**src/rtl/lsu_ctrl_if.sv**
```systemverilog
// Bundle of pipeline request/response and load/store datapath signals for lsu_ctrl.
// slave = the controller, master = the pipeline plus datapath side.
interface lsu_ctrl_if;
    logic        req_valid;
    logic        req_ready;
    logic        req_we;
    logic [1:0]  req_size;
    logic        req_unsigned;
    logic [31:0] req_addr;
    logic [31:0] req_wdata;
    logic        rsp_valid;
    logic [31:0] rsp_rdata;
    logic        rsp_err;
    logic        lsu_read;
    logic        lsu_write;
    logic        lsu_mem;
    logic        lsu_uart;
    logic [31:0] lsu_addr;
    logic [31:0] lsu_wdata;
    logic [31:0] lsu_rdata;
    logic        lsu_get;
    logic        tx_full;

    modport slave (
        input  req_valid, req_we, req_size, req_unsigned, req_addr, req_wdata,
        input  lsu_rdata, lsu_get, tx_full,
        output req_ready, rsp_valid, rsp_rdata, rsp_err,
        output lsu_read, lsu_write, lsu_mem, lsu_uart, lsu_addr, lsu_wdata
    );

    modport master (
        output req_valid, req_we, req_size, req_unsigned, req_addr, req_wdata,
        output lsu_rdata, lsu_get, tx_full,
        input  req_ready, rsp_valid, rsp_rdata, rsp_err,
        input  lsu_read, lsu_write, lsu_mem, lsu_uart, lsu_addr, lsu_wdata
    );
endinterface

```
**src/rtl/lsu_ctrl.sv**
```systemverilog
// Load/store sequencer: decodes one request at a time onto the 1 KB word memory or UART window,
// does read-modify-write for sub-word stores. Define LSU_TIMEOUT_EN to bound the UART wait states.
module lsu_ctrl #(
    parameter int unsigned TIMEOUT_CYCLES = 1024
) (
    input  logic       clk,
    input  logic       rst_n,
    lsu_ctrl_if.slave  bus
);

    typedef enum logic [2:0] {
        S_IDLE, S_ACCESS, S_RMW_RD, S_RMW_WR, S_TX_WAIT, S_RX_WAIT, S_RESP
    } state_e;

    state_e      state_q, state_d;
    logic [1:0]  lane_q, lane_d;
    logic [1:0]  size_q, size_d;
    logic        uns_q, uns_d;
    logic        we_q, we_d;
    logic        err_q, err_d;
    logic [31:0] wdata_q, wdata_d;
    logic [31:0] data_q, data_d;
    logic        req_ready_q, req_ready_d;
    logic        rsp_valid_q, rsp_valid_d;
    logic        rsp_err_q, rsp_err_d;
    logic [31:0] rsp_rdata_q, rsp_rdata_d;
    logic        lsu_read_q, lsu_read_d;
    logic        lsu_write_q, lsu_write_d;
    logic        lsu_mem_q, lsu_mem_d;
    logic        lsu_uart_q, lsu_uart_d;
    logic [31:0] lsu_addr_q, lsu_addr_d;
    logic [31:0] lsu_wdata_q, lsu_wdata_d;
    logic        timed_out;

`ifdef LSU_TIMEOUT_EN
    localparam int unsigned CNT_W = $clog2(TIMEOUT_CYCLES + 1);
    logic [CNT_W-1:0] wait_cnt_q, wait_cnt_d;
    assign timed_out = (wait_cnt_q == CNT_W'(TIMEOUT_CYCLES - 1));
`else
    localparam int unsigned unused_timeout_cycles = TIMEOUT_CYCLES;
    assign timed_out = 1'b0;
`endif

    logic       is_mem, is_uart, misaligned, dec_err;
    logic [1:0] reg_sel;

    assign is_mem     = (bus.req_addr < 32'h0000_0400);
    assign is_uart    = (bus.req_addr[31:4] == 28'h000_0040);
    assign reg_sel    = bus.req_addr[3:2];
    assign misaligned = (bus.req_size == 2'd3)
                     || (bus.req_size == 2'd1 && bus.req_addr[0])
                     || (bus.req_size == 2'd2 && bus.req_addr[1:0] != 2'b00);
    assign dec_err    = !(is_mem || is_uart) || misaligned
                     || (is_uart && bus.req_size != 2'd2)
                     || (is_uart && bus.req_we && (reg_sel == 2'd1 || reg_sel == 2'd2));

    function automatic logic [31:0] load_extract(input logic [31:0] w, input logic [1:0] lane,
                                                 input logic [1:0] size, input logic uns);
        logic [7:0]  b;
        logic [15:0] h;
        logic [31:0] r;
        b = w[{lane, 3'b000} +: 8];
        h = w[{lane[1], 4'b0000} +: 16];
        case (size)
            2'd0:    r = {{24{b[7] & ~uns}}, b};
            2'd1:    r = {{16{h[15] & ~uns}}, h};
            default: r = w;
        endcase
        return r;
    endfunction

    function automatic logic [31:0] lane_merge(input logic [31:0] w, input logic [31:0] wd,
                                               input logic [1:0] lane, input logic [1:0] size);
        logic [31:0] r;
        r = w;
        if (size == 2'd0) r[{lane, 3'b000} +: 8]     = wd[7:0];
        else              r[{lane[1], 4'b0000} +: 16] = wd[15:0];
        return r;
    endfunction

    always_comb begin
        state_d     = state_q;
        lane_d      = lane_q;
        size_d      = size_q;
        uns_d       = uns_q;
        we_d        = we_q;
        err_d       = err_q;
        wdata_d     = wdata_q;
        data_d      = data_q;
        lsu_read_d  = 1'b0;
        lsu_write_d = 1'b0;
        lsu_mem_d   = 1'b0;
        lsu_uart_d  = 1'b0;
        lsu_addr_d  = lsu_addr_q;
        lsu_wdata_d = '0;
        rsp_valid_d = 1'b0;
        rsp_err_d   = 1'b0;
        rsp_rdata_d = '0;
`ifdef LSU_TIMEOUT_EN
        wait_cnt_d  = '0;
`endif
        case (state_q)
            S_IDLE: begin
                if (bus.req_valid) begin
                    lane_d     = bus.req_addr[1:0];
                    size_d     = bus.req_size;
                    uns_d      = bus.req_unsigned;
                    we_d       = bus.req_we;
                    wdata_d    = bus.req_wdata;
                    err_d      = dec_err;
                    data_d     = '0;
                    lsu_addr_d = is_mem ? {24'd0, bus.req_addr[9:2]} : bus.req_addr;
                    if (dec_err) begin
                        state_d = S_RESP;
                    end else if (is_mem) begin
                        lsu_mem_d = 1'b1;
                        if (bus.req_we && bus.req_size != 2'd2) begin
                            state_d    = S_RMW_RD;
                            lsu_read_d = 1'b1;
                        end else begin
                            state_d     = S_ACCESS;
                            lsu_read_d  = !bus.req_we;
                            lsu_write_d = bus.req_we;
                            lsu_wdata_d = bus.req_we ? bus.req_wdata : '0;
                        end
                    end else if (bus.req_we && reg_sel == 2'd0) begin
                        state_d = S_TX_WAIT;
                    end else if (!bus.req_we && reg_sel == 2'd1) begin
                        state_d    = S_RX_WAIT;
                        lsu_read_d = 1'b1;
                        lsu_uart_d = 1'b1;
                    end else begin
                        state_d     = S_ACCESS;
                        lsu_uart_d  = 1'b1;
                        lsu_read_d  = !bus.req_we;
                        lsu_write_d = bus.req_we;
                        lsu_wdata_d = bus.req_we ? bus.req_wdata : '0;
                    end
                end
            end
            S_ACCESS: begin
                // Word-sized UART reads pass through load_extract unchanged.
                if (!we_q) data_d = load_extract(bus.lsu_rdata, lane_q, size_q, uns_q);
                state_d = S_RESP;
            end
            S_RMW_RD: begin
                data_d      = bus.lsu_rdata;
                lsu_write_d = 1'b1;
                lsu_mem_d   = 1'b1;
                lsu_wdata_d = lane_merge(bus.lsu_rdata, wdata_q, lane_q, size_q);
                state_d     = S_RMW_WR;
            end
            S_RMW_WR: state_d = S_RESP;
            S_TX_WAIT: begin
                if (!bus.tx_full) begin
                    lsu_write_d = 1'b1;
                    lsu_uart_d  = 1'b1;
                    lsu_wdata_d = wdata_q;
                    state_d     = S_RESP;
                end else if (timed_out) begin
                    err_d   = 1'b1;
                    state_d = S_RESP;
                end else begin
`ifdef LSU_TIMEOUT_EN
                    wait_cnt_d = wait_cnt_q + 1'b1;
`endif
                end
            end
            S_RX_WAIT: begin
                if (bus.lsu_get) begin
                    data_d  = bus.lsu_rdata;
                    state_d = S_RESP;
                end else if (timed_out) begin
                    err_d   = 1'b1;
                    data_d  = '0;
                    state_d = S_RESP;
                end else begin
                    lsu_read_d = 1'b1;
                    lsu_uart_d = 1'b1;
`ifdef LSU_TIMEOUT_EN
                    wait_cnt_d = wait_cnt_q + 1'b1;
`endif
                end
            end
            S_RESP: begin
                rsp_valid_d = 1'b1;
                rsp_err_d   = err_q;
                rsp_rdata_d = (we_q || err_q) ? '0 : data_q;
                state_d     = S_IDLE;
            end
            default: state_d = S_IDLE;
        endcase
        req_ready_d = (state_d == S_IDLE);
    end

    always_ff @(posedge clk or negedge rst_n) begin
        if (!rst_n) begin
            state_q     <= S_IDLE;
            lane_q      <= '0;
            size_q      <= '0;
            uns_q       <= 1'b0;
            we_q        <= 1'b0;
            err_q       <= 1'b0;
            wdata_q     <= '0;
            data_q      <= '0;
            req_ready_q <= 1'b1;
            rsp_valid_q <= 1'b0;
            rsp_err_q   <= 1'b0;
            rsp_rdata_q <= '0;
            lsu_read_q  <= 1'b0;
            lsu_write_q <= 1'b0;
            lsu_mem_q   <= 1'b0;
            lsu_uart_q  <= 1'b0;
            lsu_addr_q  <= '0;
            lsu_wdata_q <= '0;
`ifdef LSU_TIMEOUT_EN
            wait_cnt_q  <= '0;
`endif
        end else begin
            state_q     <= state_d;
            lane_q      <= lane_d;
            size_q      <= size_d;
            uns_q       <= uns_d;
            we_q        <= we_d;
            err_q       <= err_d;
            wdata_q     <= wdata_d;
            data_q      <= data_d;
            req_ready_q <= req_ready_d;
            rsp_valid_q <= rsp_valid_d;
            rsp_err_q   <= rsp_err_d;
            rsp_rdata_q <= rsp_rdata_d;
            lsu_read_q  <= lsu_read_d;
            lsu_write_q <= lsu_write_d;
            lsu_mem_q   <= lsu_mem_d;
            lsu_uart_q  <= lsu_uart_d;
            lsu_addr_q  <= lsu_addr_d;
            lsu_wdata_q <= lsu_wdata_d;
`ifdef LSU_TIMEOUT_EN
            wait_cnt_q  <= wait_cnt_d;
`endif
        end
    end

    assign bus.req_ready = req_ready_q;
    assign bus.rsp_valid = rsp_valid_q;
    assign bus.rsp_err   = rsp_err_q;
    assign bus.rsp_rdata = rsp_rdata_q;
    assign bus.lsu_read  = lsu_read_q;
    assign bus.lsu_write = lsu_write_q;
    assign bus.lsu_mem   = lsu_mem_q;
    assign bus.lsu_uart  = lsu_uart_q;
    assign bus.lsu_addr  = lsu_addr_q;
    assign bus.lsu_wdata = lsu_wdata_q;

endmodule

```
**src/flat_wrapper.sv**
```systemverilog
// flat-port wrapper written by rule: the top's interface ports become plain ports
module lsu_ctrl_flat 
#(
    parameter int unsigned TIMEOUT_CYCLES = 1024
)
  (clk, rst_n, bus_req_valid, bus_req_we, bus_req_size, bus_req_unsigned, bus_req_addr, bus_req_wdata, bus_lsu_rdata, bus_lsu_get, bus_tx_full, bus_req_ready, bus_rsp_valid, bus_rsp_rdata, bus_rsp_err, bus_lsu_read, bus_lsu_write, bus_lsu_mem, bus_lsu_uart, bus_lsu_addr, bus_lsu_wdata);
  lsu_ctrl_if bus_i ();
  input  logic clk;
  input  logic rst_n;
  input wire logic [$bits(bus_i.req_valid)-1:0] bus_req_valid;
  input wire logic [$bits(bus_i.req_we)-1:0] bus_req_we;
  input wire logic [$bits(bus_i.req_size)-1:0] bus_req_size;
  input wire logic [$bits(bus_i.req_unsigned)-1:0] bus_req_unsigned;
  input wire logic [$bits(bus_i.req_addr)-1:0] bus_req_addr;
  input wire logic [$bits(bus_i.req_wdata)-1:0] bus_req_wdata;
  input wire logic [$bits(bus_i.lsu_rdata)-1:0] bus_lsu_rdata;
  input wire logic [$bits(bus_i.lsu_get)-1:0] bus_lsu_get;
  input wire logic [$bits(bus_i.tx_full)-1:0] bus_tx_full;
  output wire logic [$bits(bus_i.req_ready)-1:0] bus_req_ready;
  output wire logic [$bits(bus_i.rsp_valid)-1:0] bus_rsp_valid;
  output wire logic [$bits(bus_i.rsp_rdata)-1:0] bus_rsp_rdata;
  output wire logic [$bits(bus_i.rsp_err)-1:0] bus_rsp_err;
  output wire logic [$bits(bus_i.lsu_read)-1:0] bus_lsu_read;
  output wire logic [$bits(bus_i.lsu_write)-1:0] bus_lsu_write;
  output wire logic [$bits(bus_i.lsu_mem)-1:0] bus_lsu_mem;
  output wire logic [$bits(bus_i.lsu_uart)-1:0] bus_lsu_uart;
  output wire logic [$bits(bus_i.lsu_addr)-1:0] bus_lsu_addr;
  output wire logic [$bits(bus_i.lsu_wdata)-1:0] bus_lsu_wdata;
  assign bus_i.req_valid = bus_req_valid;
  assign bus_i.req_we = bus_req_we;
  assign bus_i.req_size = bus_req_size;
  assign bus_i.req_unsigned = bus_req_unsigned;
  assign bus_i.req_addr = bus_req_addr;
  assign bus_i.req_wdata = bus_req_wdata;
  assign bus_i.lsu_rdata = bus_lsu_rdata;
  assign bus_i.lsu_get = bus_lsu_get;
  assign bus_i.tx_full = bus_tx_full;
  assign bus_req_ready = bus_i.req_ready;
  assign bus_rsp_valid = bus_i.rsp_valid;
  assign bus_rsp_rdata = bus_i.rsp_rdata;
  assign bus_rsp_err = bus_i.rsp_err;
  assign bus_lsu_read = bus_i.lsu_read;
  assign bus_lsu_write = bus_i.lsu_write;
  assign bus_lsu_mem = bus_i.lsu_mem;
  assign bus_lsu_uart = bus_i.lsu_uart;
  assign bus_lsu_addr = bus_i.lsu_addr;
  assign bus_lsu_wdata = bus_i.lsu_wdata;
  lsu_ctrl #(.TIMEOUT_CYCLES(TIMEOUT_CYCLES)) u_core (.clk(clk), .rst_n(rst_n), .bus(bus_i));
endmodule
```
**config.mk**
```make
export PLATFORM = ihp-sg13g2
export DESIGN_NAME = lsu_ctrl_flat
export DESIGN_NICKNAME = d
export VERILOG_FILES = /design/src/rtl/lsu_ctrl_if.sv /design/src/rtl/lsu_ctrl.sv /design/src/flat_wrapper.sv
export SDC_FILE = /design/constraint.sdc
export NUM_CORES = 1
export LEC_CHECK = 0
export ABC_CLOCK_PERIOD_IN_PS = 2300
export BUFFER_PORTS_ARGS = -buffer_cell sg13g2_buf_4
export CAP_MARGIN = 40
export CORE_MARGIN = 20
export CORE_UTILIZATION = 58
export CTS_CLUSTER_SIZE = 6
export DETAILED_ROUTE_END_ITERATION = 10
export PLACE_DENSITY = 0.88
export SYNTH_ARGS = -nofsm -noshare
export SYNTH_HDL_FRONTEND = slang
export SYNTH_SLANG_ARGS = --single-unit
```
**constraint.sdc**
```tcl
create_clock -name clk -period 2.3 [get_ports clk]
set_clock_uncertainty 0.15 [all_clocks]
set_input_delay 0 -clock clk [delete_from_list [all_inputs] [get_ports clk]]
set_output_delay 0 -clock clk [all_outputs]
set_load 0.1 [all_outputs]
```
==> results of run 1 <==
-- cells in the mapped netlist, types with 16 or more instances --
master	number	area, sq um
nor2_1	19	138
a21oi_1	21	191
a21o_1	16	203
mux2_1	71	1290
and2_1	38	345
nor2b_1	16	145
buf_2	17	154
a22oi_1	78	846
buf_1	39	283
nand2_1	83	602
o21ai_1	86	780
dfrbpq_1	177	8670
inv_1	89	484
-- layout make-up --
cell class / count / area (sq um)
inverters: 89 / 484
clock buffers: 49 / 1500
flip-flops and latches: 177 / 8670
fillers: 660 / 3020
clock inverters: 15 / 81.6
repair buffers: 429 / 5820
multi-input cells: 476 / 5120
-- through the flow --
step	total power, mW	instances
floorplan	9.82	802
global placement	11.1	1038
detailed placement	11.3	1038
CTS	14.7	1233
global route	15.4	1235
finish	15.0	1235
-- sequential cells by signal (all words and copies together) (netlist names) --
| name | cells |
|---|---|
| u_core.bus.lsu_addr | 32 |
| u_core.bus.lsu_mem | 1 |
| u_core.bus.lsu_read | 1 |
| u_core.bus.lsu_uart | 1 |
| u_core.bus.lsu_wdata | 32 |
| u_core.bus.lsu_write | 1 |
| u_core.bus.req_ready | 1 |
| u_core.bus.rsp_err | 1 |
| u_core.bus.rsp_rdata | 32 |
| u_core.bus.rsp_valid | 1 |
| u_core.data_q | 32 |
| u_core.err_q | 1 |
| u_core.lane_q | 2 |
| u_core.size_q | 2 |
| u_core.state_q | 3 |
| u_core.uns_q | 1 |
| u_core.wdata_q | 32 |
| u_core.we_q | 1 |
-- metal layers --
layer,track usage (%),routed length (um)
Metal5,0,32
Metal4,1.15,4060
Metal3,19.0,16800
Metal2,39.4,22000
-- worst max-delay path by stage --
| stage | startpoint | to |
|---|---|---|
| finish | u_core.state_q[2] | u_core.data_q[31] |
| global route | u_core.state_q[2] | u_core.data_q[31] |
| CTS | bus_req_addr[18] | u_core.bus.lsu_wdata[26] |
| detailed placement | u_core.state_q[2] | u_core.data_q[28] |
| global placement | bus_req_addr[18] | u_core.bus.lsu_wdata[17] |
| floorplan | u_core.size_q[0] | u_core.data_q[1] |
-- cells by family (layout without fill, tap and decap cells) --
family / after synthesis / in the layout / synth area share (%)
compound gates: 207 / 207 / 14.2
mux: 72 / 72 / 8.96
buf+inv: 149 / 582 / 6.81
xor+xnor: 2 / 2 / 0.196
simple gates: 195 / 195 / 11.2
flops: 177 / 177 / 58.6
-- power by group through the flow --
stage / registers [mW] / logic [mW] / clock network (mW)
4_1_cts: 6.23 / 5.37 / 3.08
3_3_place_gp: 6.23 / 4.91 / 0
5_1_grt: 6.35 / 5.84 / 3.25
3_5_place_dp: 6.25 / 5.01 / 0
2_1_floorplan: 7.90 / 1.92 / 0
6_report: 6.27 / 5.55 / 3.13
-- worst min-delay path: cells and delay by family --
family / cells / cell delay, ns
buffers and inverters: 2 / 0.44
AO/OA/AOI/OAI: 1 / 0.04
AND/OR/NAND/NOR: 1 / 0.03
-- what timing repair did --
action,CTS,global route
hold buffers,131,0
gates resized for setup,0,1
setup buffers,0,2
setup endpoints to repair,0,7
endpoints found under the hold margin,164,0
==> metrics.yaml, run 1 <==
sta:
  setup_tns_ns: 0
  rsz0062_at_grt: "false"
  clock.fmax_mhz: 468
  slew_headroom_pct: 83.2
  fin_crit_sh_pct: 92.9
  drv_fanout: 1
  hold_viol_final: 0
  worst_slack_ns: 0.163
  fin_crit_ns: 2.14
  final-setup-viol-count: 0
  tightest_slew_ns: 0.422
  holdWs_ns: 0.0326
  slew_viol_final: 0
yosys:
  seq_area_frac_synth_pct: 58.6
  yosys_register_bits: 177
  ys_types: 33
  avgSynthCellArea_sq_um: 18.5
  synth_fp_nets: 907
  synth_cells: 802
  yosys_warnings: 1
  yosys_most_used_dff: "dfrbpq_1"
  synth_area_sq_um: 14800
global_route:
  antenna_found_initial: 0
  overflow: 0
  grt_pass1_wl_um: 62600
  grtUsageTotal_pct: 14.3
  grt_max_degree: 17
  grt_pass1_vias: 7861
finish:
  n_antenna_cell: 0
  final_area_sq_um: 21700
  nNetsFinal: 1327
  mostFrequentLayoutCells: "208 x buf_4, 177 x dfrbpq_1, 131 x dlygate4sd3_1"
  final_common_cell: "buf_4"
  final_core_util_pct: 87.8
  area_growth_pct: 46.5
  final_layout_size_suffix_gt1_share_pct: 21.4
route:
  routed_via_density: 6.56
  drt_pass1_iterations: 5
  antenna_left: 0
  drt_iter0_markers: 852
  vias: 8102
  routed_wl_um: 42800
  detail_route.wl_per_cell_um: 34.7
  drc: 0
setup_path:
  cp_slowest_cell: "dlygate4sd3_1"
  required_ns: 2.41
  slowest_delay_ns: 0.39
  cp_cell_sequence: "buf_1 -> inv_1 -> buf_1 -> a21oi_1 -> a21oi_1 -> buf_1 -> buf_1 -> buf_1 -> a22oi_1 -> dlygate4sd3_1"
  criticalPathCategory: "flip-flop to flip-flop"
  startpoint_type: "flip-flop"
  critPathCaptureType: "flip-flop"
  cp_num_buf_inv: 7
  cpLargestDelayFamily: "buffers and inverters"
  path_depth: 10
  r2r_end: "u_core.data_q[31]"
  arrival_ns: 2.25
  cp_common_cell: "buf_1"
  r2r_slack_ns: 0.16
  r2r-start: "u_core.state_q[2]"
  reg2reg_depth: 10
  cp_max_fo: 8
worst_hold_path:
  hp-start: "bus_req_wdata[12]"
  min_to: "u_core.wdata_q[12]"
  whs_path_depth: 4
  hold_class: "primary input to flip-flop"
power:
  p_clk_share_pct: 20.9
  netSwitchingPower_mw: 5.12
  powerDensity_nw_per_um2: 690
  p_seq_share_pct: 41.9
  leakagePower_nw: 441
  ir_drop_mv: 10.7
  combPwrFrac_pct: 37.1
  sw_frac_of_total_pct: 34.2
  internal_power_mw: 9.83
floorplanning:
  start_util_pct: 59.9
  core_area_sq_um: 24700
  fp.dieW_um: 200
  tap_cells: 0
  rows: 41
  design.die.area_sq_um: 39900
  die_y_um: 200
  io_pins: 208
cts:
  clockBufferDepth: 3
  clkTransAtPathRegs_ns: 0.03
  cts-root-buf: "buf_8"
  cts_num_sinks: 177
  htree_num_levels: 5
  cts_buffers: 49
  clock_latency_ns: 0.38
  cts_tree: "done"
job:
  drv_cap: 0
outcome:
  violations: "max-fanout violations"
  status: "finished with violations"
placed_design:
  dp_hpwl_um: 27300
  globalplace.congestion: 0.599
  dp_slack_ns: 0.496
  placed_area_sq_um: 17900
  numPortBuffers: 207
Power figures use the tool's default switching activity.
==> run 2, diff against run 1 <==
- SETUP_SLACK_MARGIN: default -> 0.2
==> metrics.yaml, run 2 (synthesis gave the netlist of run 1 again) <==
floorplanning:
  core_area_sq_um: 24700  # unchanged
  fp.dieW_um: 200  # unchanged
  design.die.area_sq_um: 39900  # unchanged
  io_pins: 208  # unchanged
  die_y_um: 200  # unchanged
  start_util_pct: 59.9  # unchanged
  rows: 41  # unchanged
  tap_cells: 0  # unchanged
route:
  detail_route.wl_per_cell_um: 35.2  # +1.6%
  vias: 8121  # +0.23%
  highest_layer: "Metal5"
  drt_pass1_iterations: 5  # unchanged
  drc: 0  # unchanged
  drt_iter0_markers: 826  # -3.1%
  wl_metal2_um: 22700  # +3.4%
  antenna_left: 0  # unchanged
  wl_metal4_um: 3920  # -3.3%
  wl_metal3_um: 16900  # +0.62%
  routed_wl_um: 43600  # +1.8%
  routed_via_density: 6.57  # about the same
cts:
  cts_tree: "done"
  htree_num_levels: 5  # unchanged
  cts_num_sinks: 177  # unchanged
  clock_latency_ns: 0.38  # about the same
  cts_buffers: 49  # unchanged
  clockBufferDepth: 3  # unchanged
  cts-root-buf: "buf_8"
  clkTransAtPathRegs_ns: 0.03  # about the same
setup_path:
  required_ns: 2.37  # -0.04 ns
  cp_max_fo: 6  # -2
  r2r_slack_ns: 0.30  # +0.14 ns
  critPathCaptureType: "flip-flop"
  criticalPathCategory: "primary input to flip-flop"
  startpoint_type: "primary input"
  arrival_ns: 2.16  # -0.09 ns
  reg2reg_depth: 8  # -2
sta:
  tightest_slew_ns: 0.395  # -0.0267 ns
  drv_fanout: 1  # unchanged
  hold_viol_final: 0  # unchanged
  fin_crit_ns: 2.09  # -0.0472 ns
  setup_tns_ns: 0  # unchanged
  slew_headroom_pct: 84.2  # +1.1 points
  final-setup-viol-count: 0  # unchanged
  rsz0062_at_grt: "false"
  fin_crit_sh_pct: 90.8  # -2.1 points
  slew_viol_final: 0  # unchanged
  clock.fmax_mhz: 479  # +2.3%
finish:
  mostFrequentLayoutCells: "208 x buf_4, 177 x dfrbpq_1, 132 x dlygate4sd3_1"
  area_growth_pct: 46.9
  final_common_cell: "buf_4"
  nNetsFinal: 1329  # +0.15%
  stdcell_count: 1237  # +0.16%
  fill_cells: 662  # +0.30%
  n_antenna_cell: 0  # unchanged
  final_core_util_pct: 88.0  # +0.23 points
  multi_input_area_sq_um: 5140  # +0.35%
  final_layout_size_suffix_gt1_share_pct: 22.1  # +0.69 points
  regArea_sq_um: 8670  # unchanged
outcome:
  violations: "max-fanout violations"
  status: "finished with violations"
placed_design:
  globalplace.congestion: 0.599  # unchanged
  dp_cells: 1038  # unchanged
  numPortBuffers: 207  # unchanged
  dp_hpwl_um: 27300  # unchanged
worst_hold_path:
  hold_class: "primary input to flip-flop"
  whs_path_depth: 4  # unchanged
global_route:
  grtUsageTotal_pct: 14.5  # +0.21 points
  grt_max_degree: 17  # unchanged
  grt_pass1_wl_um: 63200  # +1.0%
  antenna_found_initial: 0  # unchanged
  grt_pass1_vias: 7871  # +0.13%
  overflow: 0  # unchanged
power:
  ir_drop_mv: 11.8  # +11%
  total_power_mw: 15.0  # +0.27%
  leakagePower_nw: 438  # -0.53%
  powerDensity_nw_per_um2: 690  # about the same
job:
  drv_cap: 0  # unchanged
run 2: worst max-delay path, cell delays in order:
cell and delay (ns):
dlygate4sd3_1 0.39, buf_4 0.10, nor4_2 0.13, nand4_1 0.17
buf_4 0.13, nor3_2 0.19, dlygate4sd3_1 0.44, nand3_1 0.07
dlygate4sd3_1 0.40, o21ai_1 0.14
run 2: where the power goes:
part	switching (mW)	internal, mW	total (mW)
clock	1.03	2.08	3.11
sequential	0.482	5.80	6.29
combinational	3.62	1.98	5.59
run 2: timing repair:
action | 4_1_cts | 5_1_grt
endpoints found under the hold margin | 164 | 0
hold buffers | 133 | 0
setup buffers | 0 | 2
gates resized for setup | 0 | 11
endpoints found under the setup margin | 0 | 20
run 2: layout make-up:
type | count | area share (%)
clock buffer | 49 | 6.92
clock inverter | 15 | 0.376
inverter | 89 | 2.23
multi-input combinational | 476 | 23.6
sequential | 177 | 39.9
timing repair buffer | 431 | 26.9
run 2: per-layer routing:
metal | vias to the layer above | GRT usage [%]
Metal1 | 3740 | -
Metal2 | 3782 | 39.8
Metal3 | 580 | 19.3
Metal4 | 19 | 1.27
Metal5 | - | 0
run 2: per-stage QoR:
stage,setup slack (ns),hold slack [ns],instance area (sq um)
global placement,0.553,0.0153,17900
finish,0.211,0.0302,21700
global route,0.176,0.0158,21700
floorplan,0.966,-0.0683,14800
detailed placement,0.496,0.0192,17900
CTS,0.208,0.0000787,21700
run 2: path summary, 6_finish.rpt:
path	from	to
setup / recovery	bus_req_addr[29]	u_core.bus.lsu_read
hold / removal	bus_req_wdata[12]	u_core.wdata_q[12]
setup reg to reg	u_core.lane_q[0]	u_core.bus.lsu_wdata[20]
hold reg to reg	u_core.data_q[11]	u_core.bus.rsp_rdata[11]
max in group asynchronous	rst_n	u_core.bus.lsu_wdata[24]
min in group asynchronous	rst_n	u_core.state_q[1]
==> run 3, diff against run 2 <==
==> constraint.sdc (replaced) <==
create_clock -name clk -period 2.3 [get_ports clk]
set_clock_uncertainty 0.15 [all_clocks]
set_input_delay 0.345 -clock clk [delete_from_list [all_inputs] [get_ports clk]]
set_output_delay 0.345 -clock clk [all_outputs]
set_load 0.1 [all_outputs]
==> metrics.yaml, run 3 (synthesis gave the netlist of run 1 again) <==
outcome:
  status: "finished with violations"
  violations: "max-fanout violations"
global_route:
  overflow: 0  # unchanged
  grt_max_degree: 17  # unchanged
  grt_pass1_wl_um: 53600  # -15%
  grt_pass1_vias: 7182  # -8.8%
  antenna_found_initial: 0  # unchanged
  grtUsageTotal_pct: 12.1  # -2.4 points
finish:
  final_common_cell: "buf_4"
  fill_cells: 825  # +25%
  final_area_sq_um: 20100  # -7.5%
  mostFrequentLayoutCells: "208 x buf_4, 177 x dfrbpq_1, 104 x inv_1"
  nNetsFinal: 1232  # -7.3%
  n_antenna_cell: 0  # unchanged
  area_growth_pct: 35.9
  final_layout_size_suffix_gt1_share_pct: 23.4  # +1.4 points
worst_hold_path:
  hold_class: "primary input to flip-flop"
setup_path:
  cp_slowest_cell: "dlygate4sd3_1"
  cp_max_fo: 8  # +2
  cp_cell_sequence: "dlygate4sd3_1 -> buf_4 -> or4_1 -> nor4_2 -> a21o_1 -> nand4_1 -> buf_4 -> buf_1 -> o21ai_1"
  cp_num_buf_inv: 4  # -1
  arrival_ns: 2.00  # -0.16 ns
  required_ns: 2.38  # about the same
  cp_common_cell: "buf_4"
  slowest_delay_ns: 0.36  # -0.08 ns
  cpLargestDelayFamily: "buffers and inverters"
  startpoint_type: "primary input"
  criticalPathCategory: "primary input to flip-flop"
  critPathCaptureType: "flip-flop"
cts:
  cts_buffers: 49  # unchanged
  cts_num_sinks: 177  # unchanged
  clkTransAtPathRegs_ns: 0.03  # about the same
  cts-root-buf: "buf_8"
  clock_latency_ns: 0.37  # about the same
  post-cts-setup-buffers: 0  # unchanged
  cts_tree: "done"
  clockBufferDepth: 3  # unchanged
  htree_num_levels: 5  # unchanged
route:
  vias: 7212  # -11%
  routed_wl_um: 36700  # -16%
  routed_via_density: 6.33  # -3.6%
  drt_pass1_iterations: 5  # unchanged
  drc: 0  # unchanged
  drt_iter0_markers: 422  # -49%
  antenna_left: 0  # unchanged
  detail_route.wl_per_cell_um: 32.2  # -8.5%
sta:
  tightest_slew_ns: 0.544  # +0.149 ns
  fin_crit_sh_pct: 83.6  # -7.3 points
  slew_headroom_pct: 78.3  # -5.9 points
  final-setup-viol-count: 0  # unchanged
  rsz0062_at_grt: "false"
  drv_fanout: 1  # unchanged
  fin_crit_ns: 1.92  # -0.167 ns
  setup_tns_ns: 0  # unchanged
  hold_viol_final: 0  # unchanged
  slew_viol_final: 0  # unchanged
  clock.fmax_mhz: 520  # +8.7%
floorplanning:
  die_y_um: 200  # unchanged
  io_pins: 208  # unchanged
  tap_cells: 0  # unchanged
  rows: 41  # unchanged
  start_util_pct: 59.9  # unchanged
  fp.dieW_um: 200  # unchanged
  core_area_sq_um: 24700  # unchanged
  design.die.area_sq_um: 39900  # unchanged
placed_design:
  globalplace.congestion: 0.597  # -0.38%
  numPortBuffers: 207  # unchanged
  dp_hpwl_um: 27600  # +1.2%
  placed_area_sq_um: 18000  # +0.31%
power:
  powerDensity_nw_per_um2: 720  # +4.4%
  ir_drop_mv: 11.0  # -6.7%
  total_power_mw: 14.5  # -3.4%
  leakagePower_nw: 496  # +13%
job:
  drv_cap: 0  # unchanged
==> run 3: cell types whose count changed in the layout (fill, tap and decap cells not counted), sizes merged <==
cell         before  now
buf             347  351
dlygate4sd2       1    0
dlygate4sd3     132   32
==> run 3: metrics by stage <==
| stage | hold WS [ns] | util [%] | cells | setup slack (ns) |
|---|---|---|---|---|
| floorplan | 0.104 | - | 802 | 0.731 |
| global placement | 0.107 | 72.8 | 1044 | 0.349 |
| detailed placement | 0.110 | 72.8 | 1044 | 0.273 |
| CTS | 0.00196 | 80.8 | 1132 | 0.330 |
| global route | 0.000325 | 81.4 | 1140 | 0.295 |
| finish | 0.0203 | 81.4 | 1140 | 0.378 |
==> run 3: what timing repair did <==
item                       in CTS  in global routing
setup endpoints to repair       0                  8
hold buffers                   24                  8
hold endpoints to repair       29                  8
gates resized for setup         0                  1
==> run 3: final cells by class <==
type | instances | area (sq um) | area share (%)
Sequential cell | 177 | 8670 | 43.1
Multi-Input combinational cell | 476 | 5130 | 25.5
Timing Repair Buffer | 334 | 4230 | 21.1
Clock buffer | 49 | 1500 | 7.48
Inverter | 89 | 484 | 2.41
Clock inverter | 15 | 81.6 | 0.406
==> run 3: path summary, 6_finish.rpt <==
check / from / end / slack (ns) / cells past startpoint
max: bus_req_addr[8] / u_core.bus.lsu_wdata[22] / 0.38 / 9
min: bus_req_addr[13] / u_core.bus.lsu_addr[13] / 0.02 / 2
max reg2reg: u_core.state_q[2] / u_core.data_q[23] / 0.39 / 9
min reg2reg: u_core.data_q[16] / u_core.bus.rsp_rdata[16] / 0.11 / 1
max in group asynchronous: rst_n / u_core.data_q[28] / 1.25 / 4
min in group asynchronous: rst_n / u_core.bus.rsp_valid / 0.04 / 1
==> run 3: worst register-to-register path: stages, from the launching register on <==
cell and delay, ns:
dfrbpq_1 0.20, buf_1 0.13, inv_1 0.10, buf_1 0.14, a21oi_1 0.11, a21oi_1 0.28, buf_1 0.23, buf_2 0.14
buf_1 0.17, a22oi_1 0.13
==> run 3: layer usage <==
layer / part of all wire (%) / global-route usage (%) / vias up / wire [um]
Metal1: - / - / 3542 / -
Metal2: 50 / 30.6 / 3323 / 18500
Metal3: 44 / 18.4 / 341 / 16000
Metal4: 6.1 / 0.629 / 6 / 2250
Metal5: 0.079 / 0 / - / 29
==> run 3: power by group <==
group / total, mW / switching, mW / internal [mW]
clock network: 3.08 / 0.996 / 2.08
registers: 6.27 / 0.461 / 5.80
logic: 5.14 / 3.44 / 1.69
total: 14.5 / 4.90 / 9.58
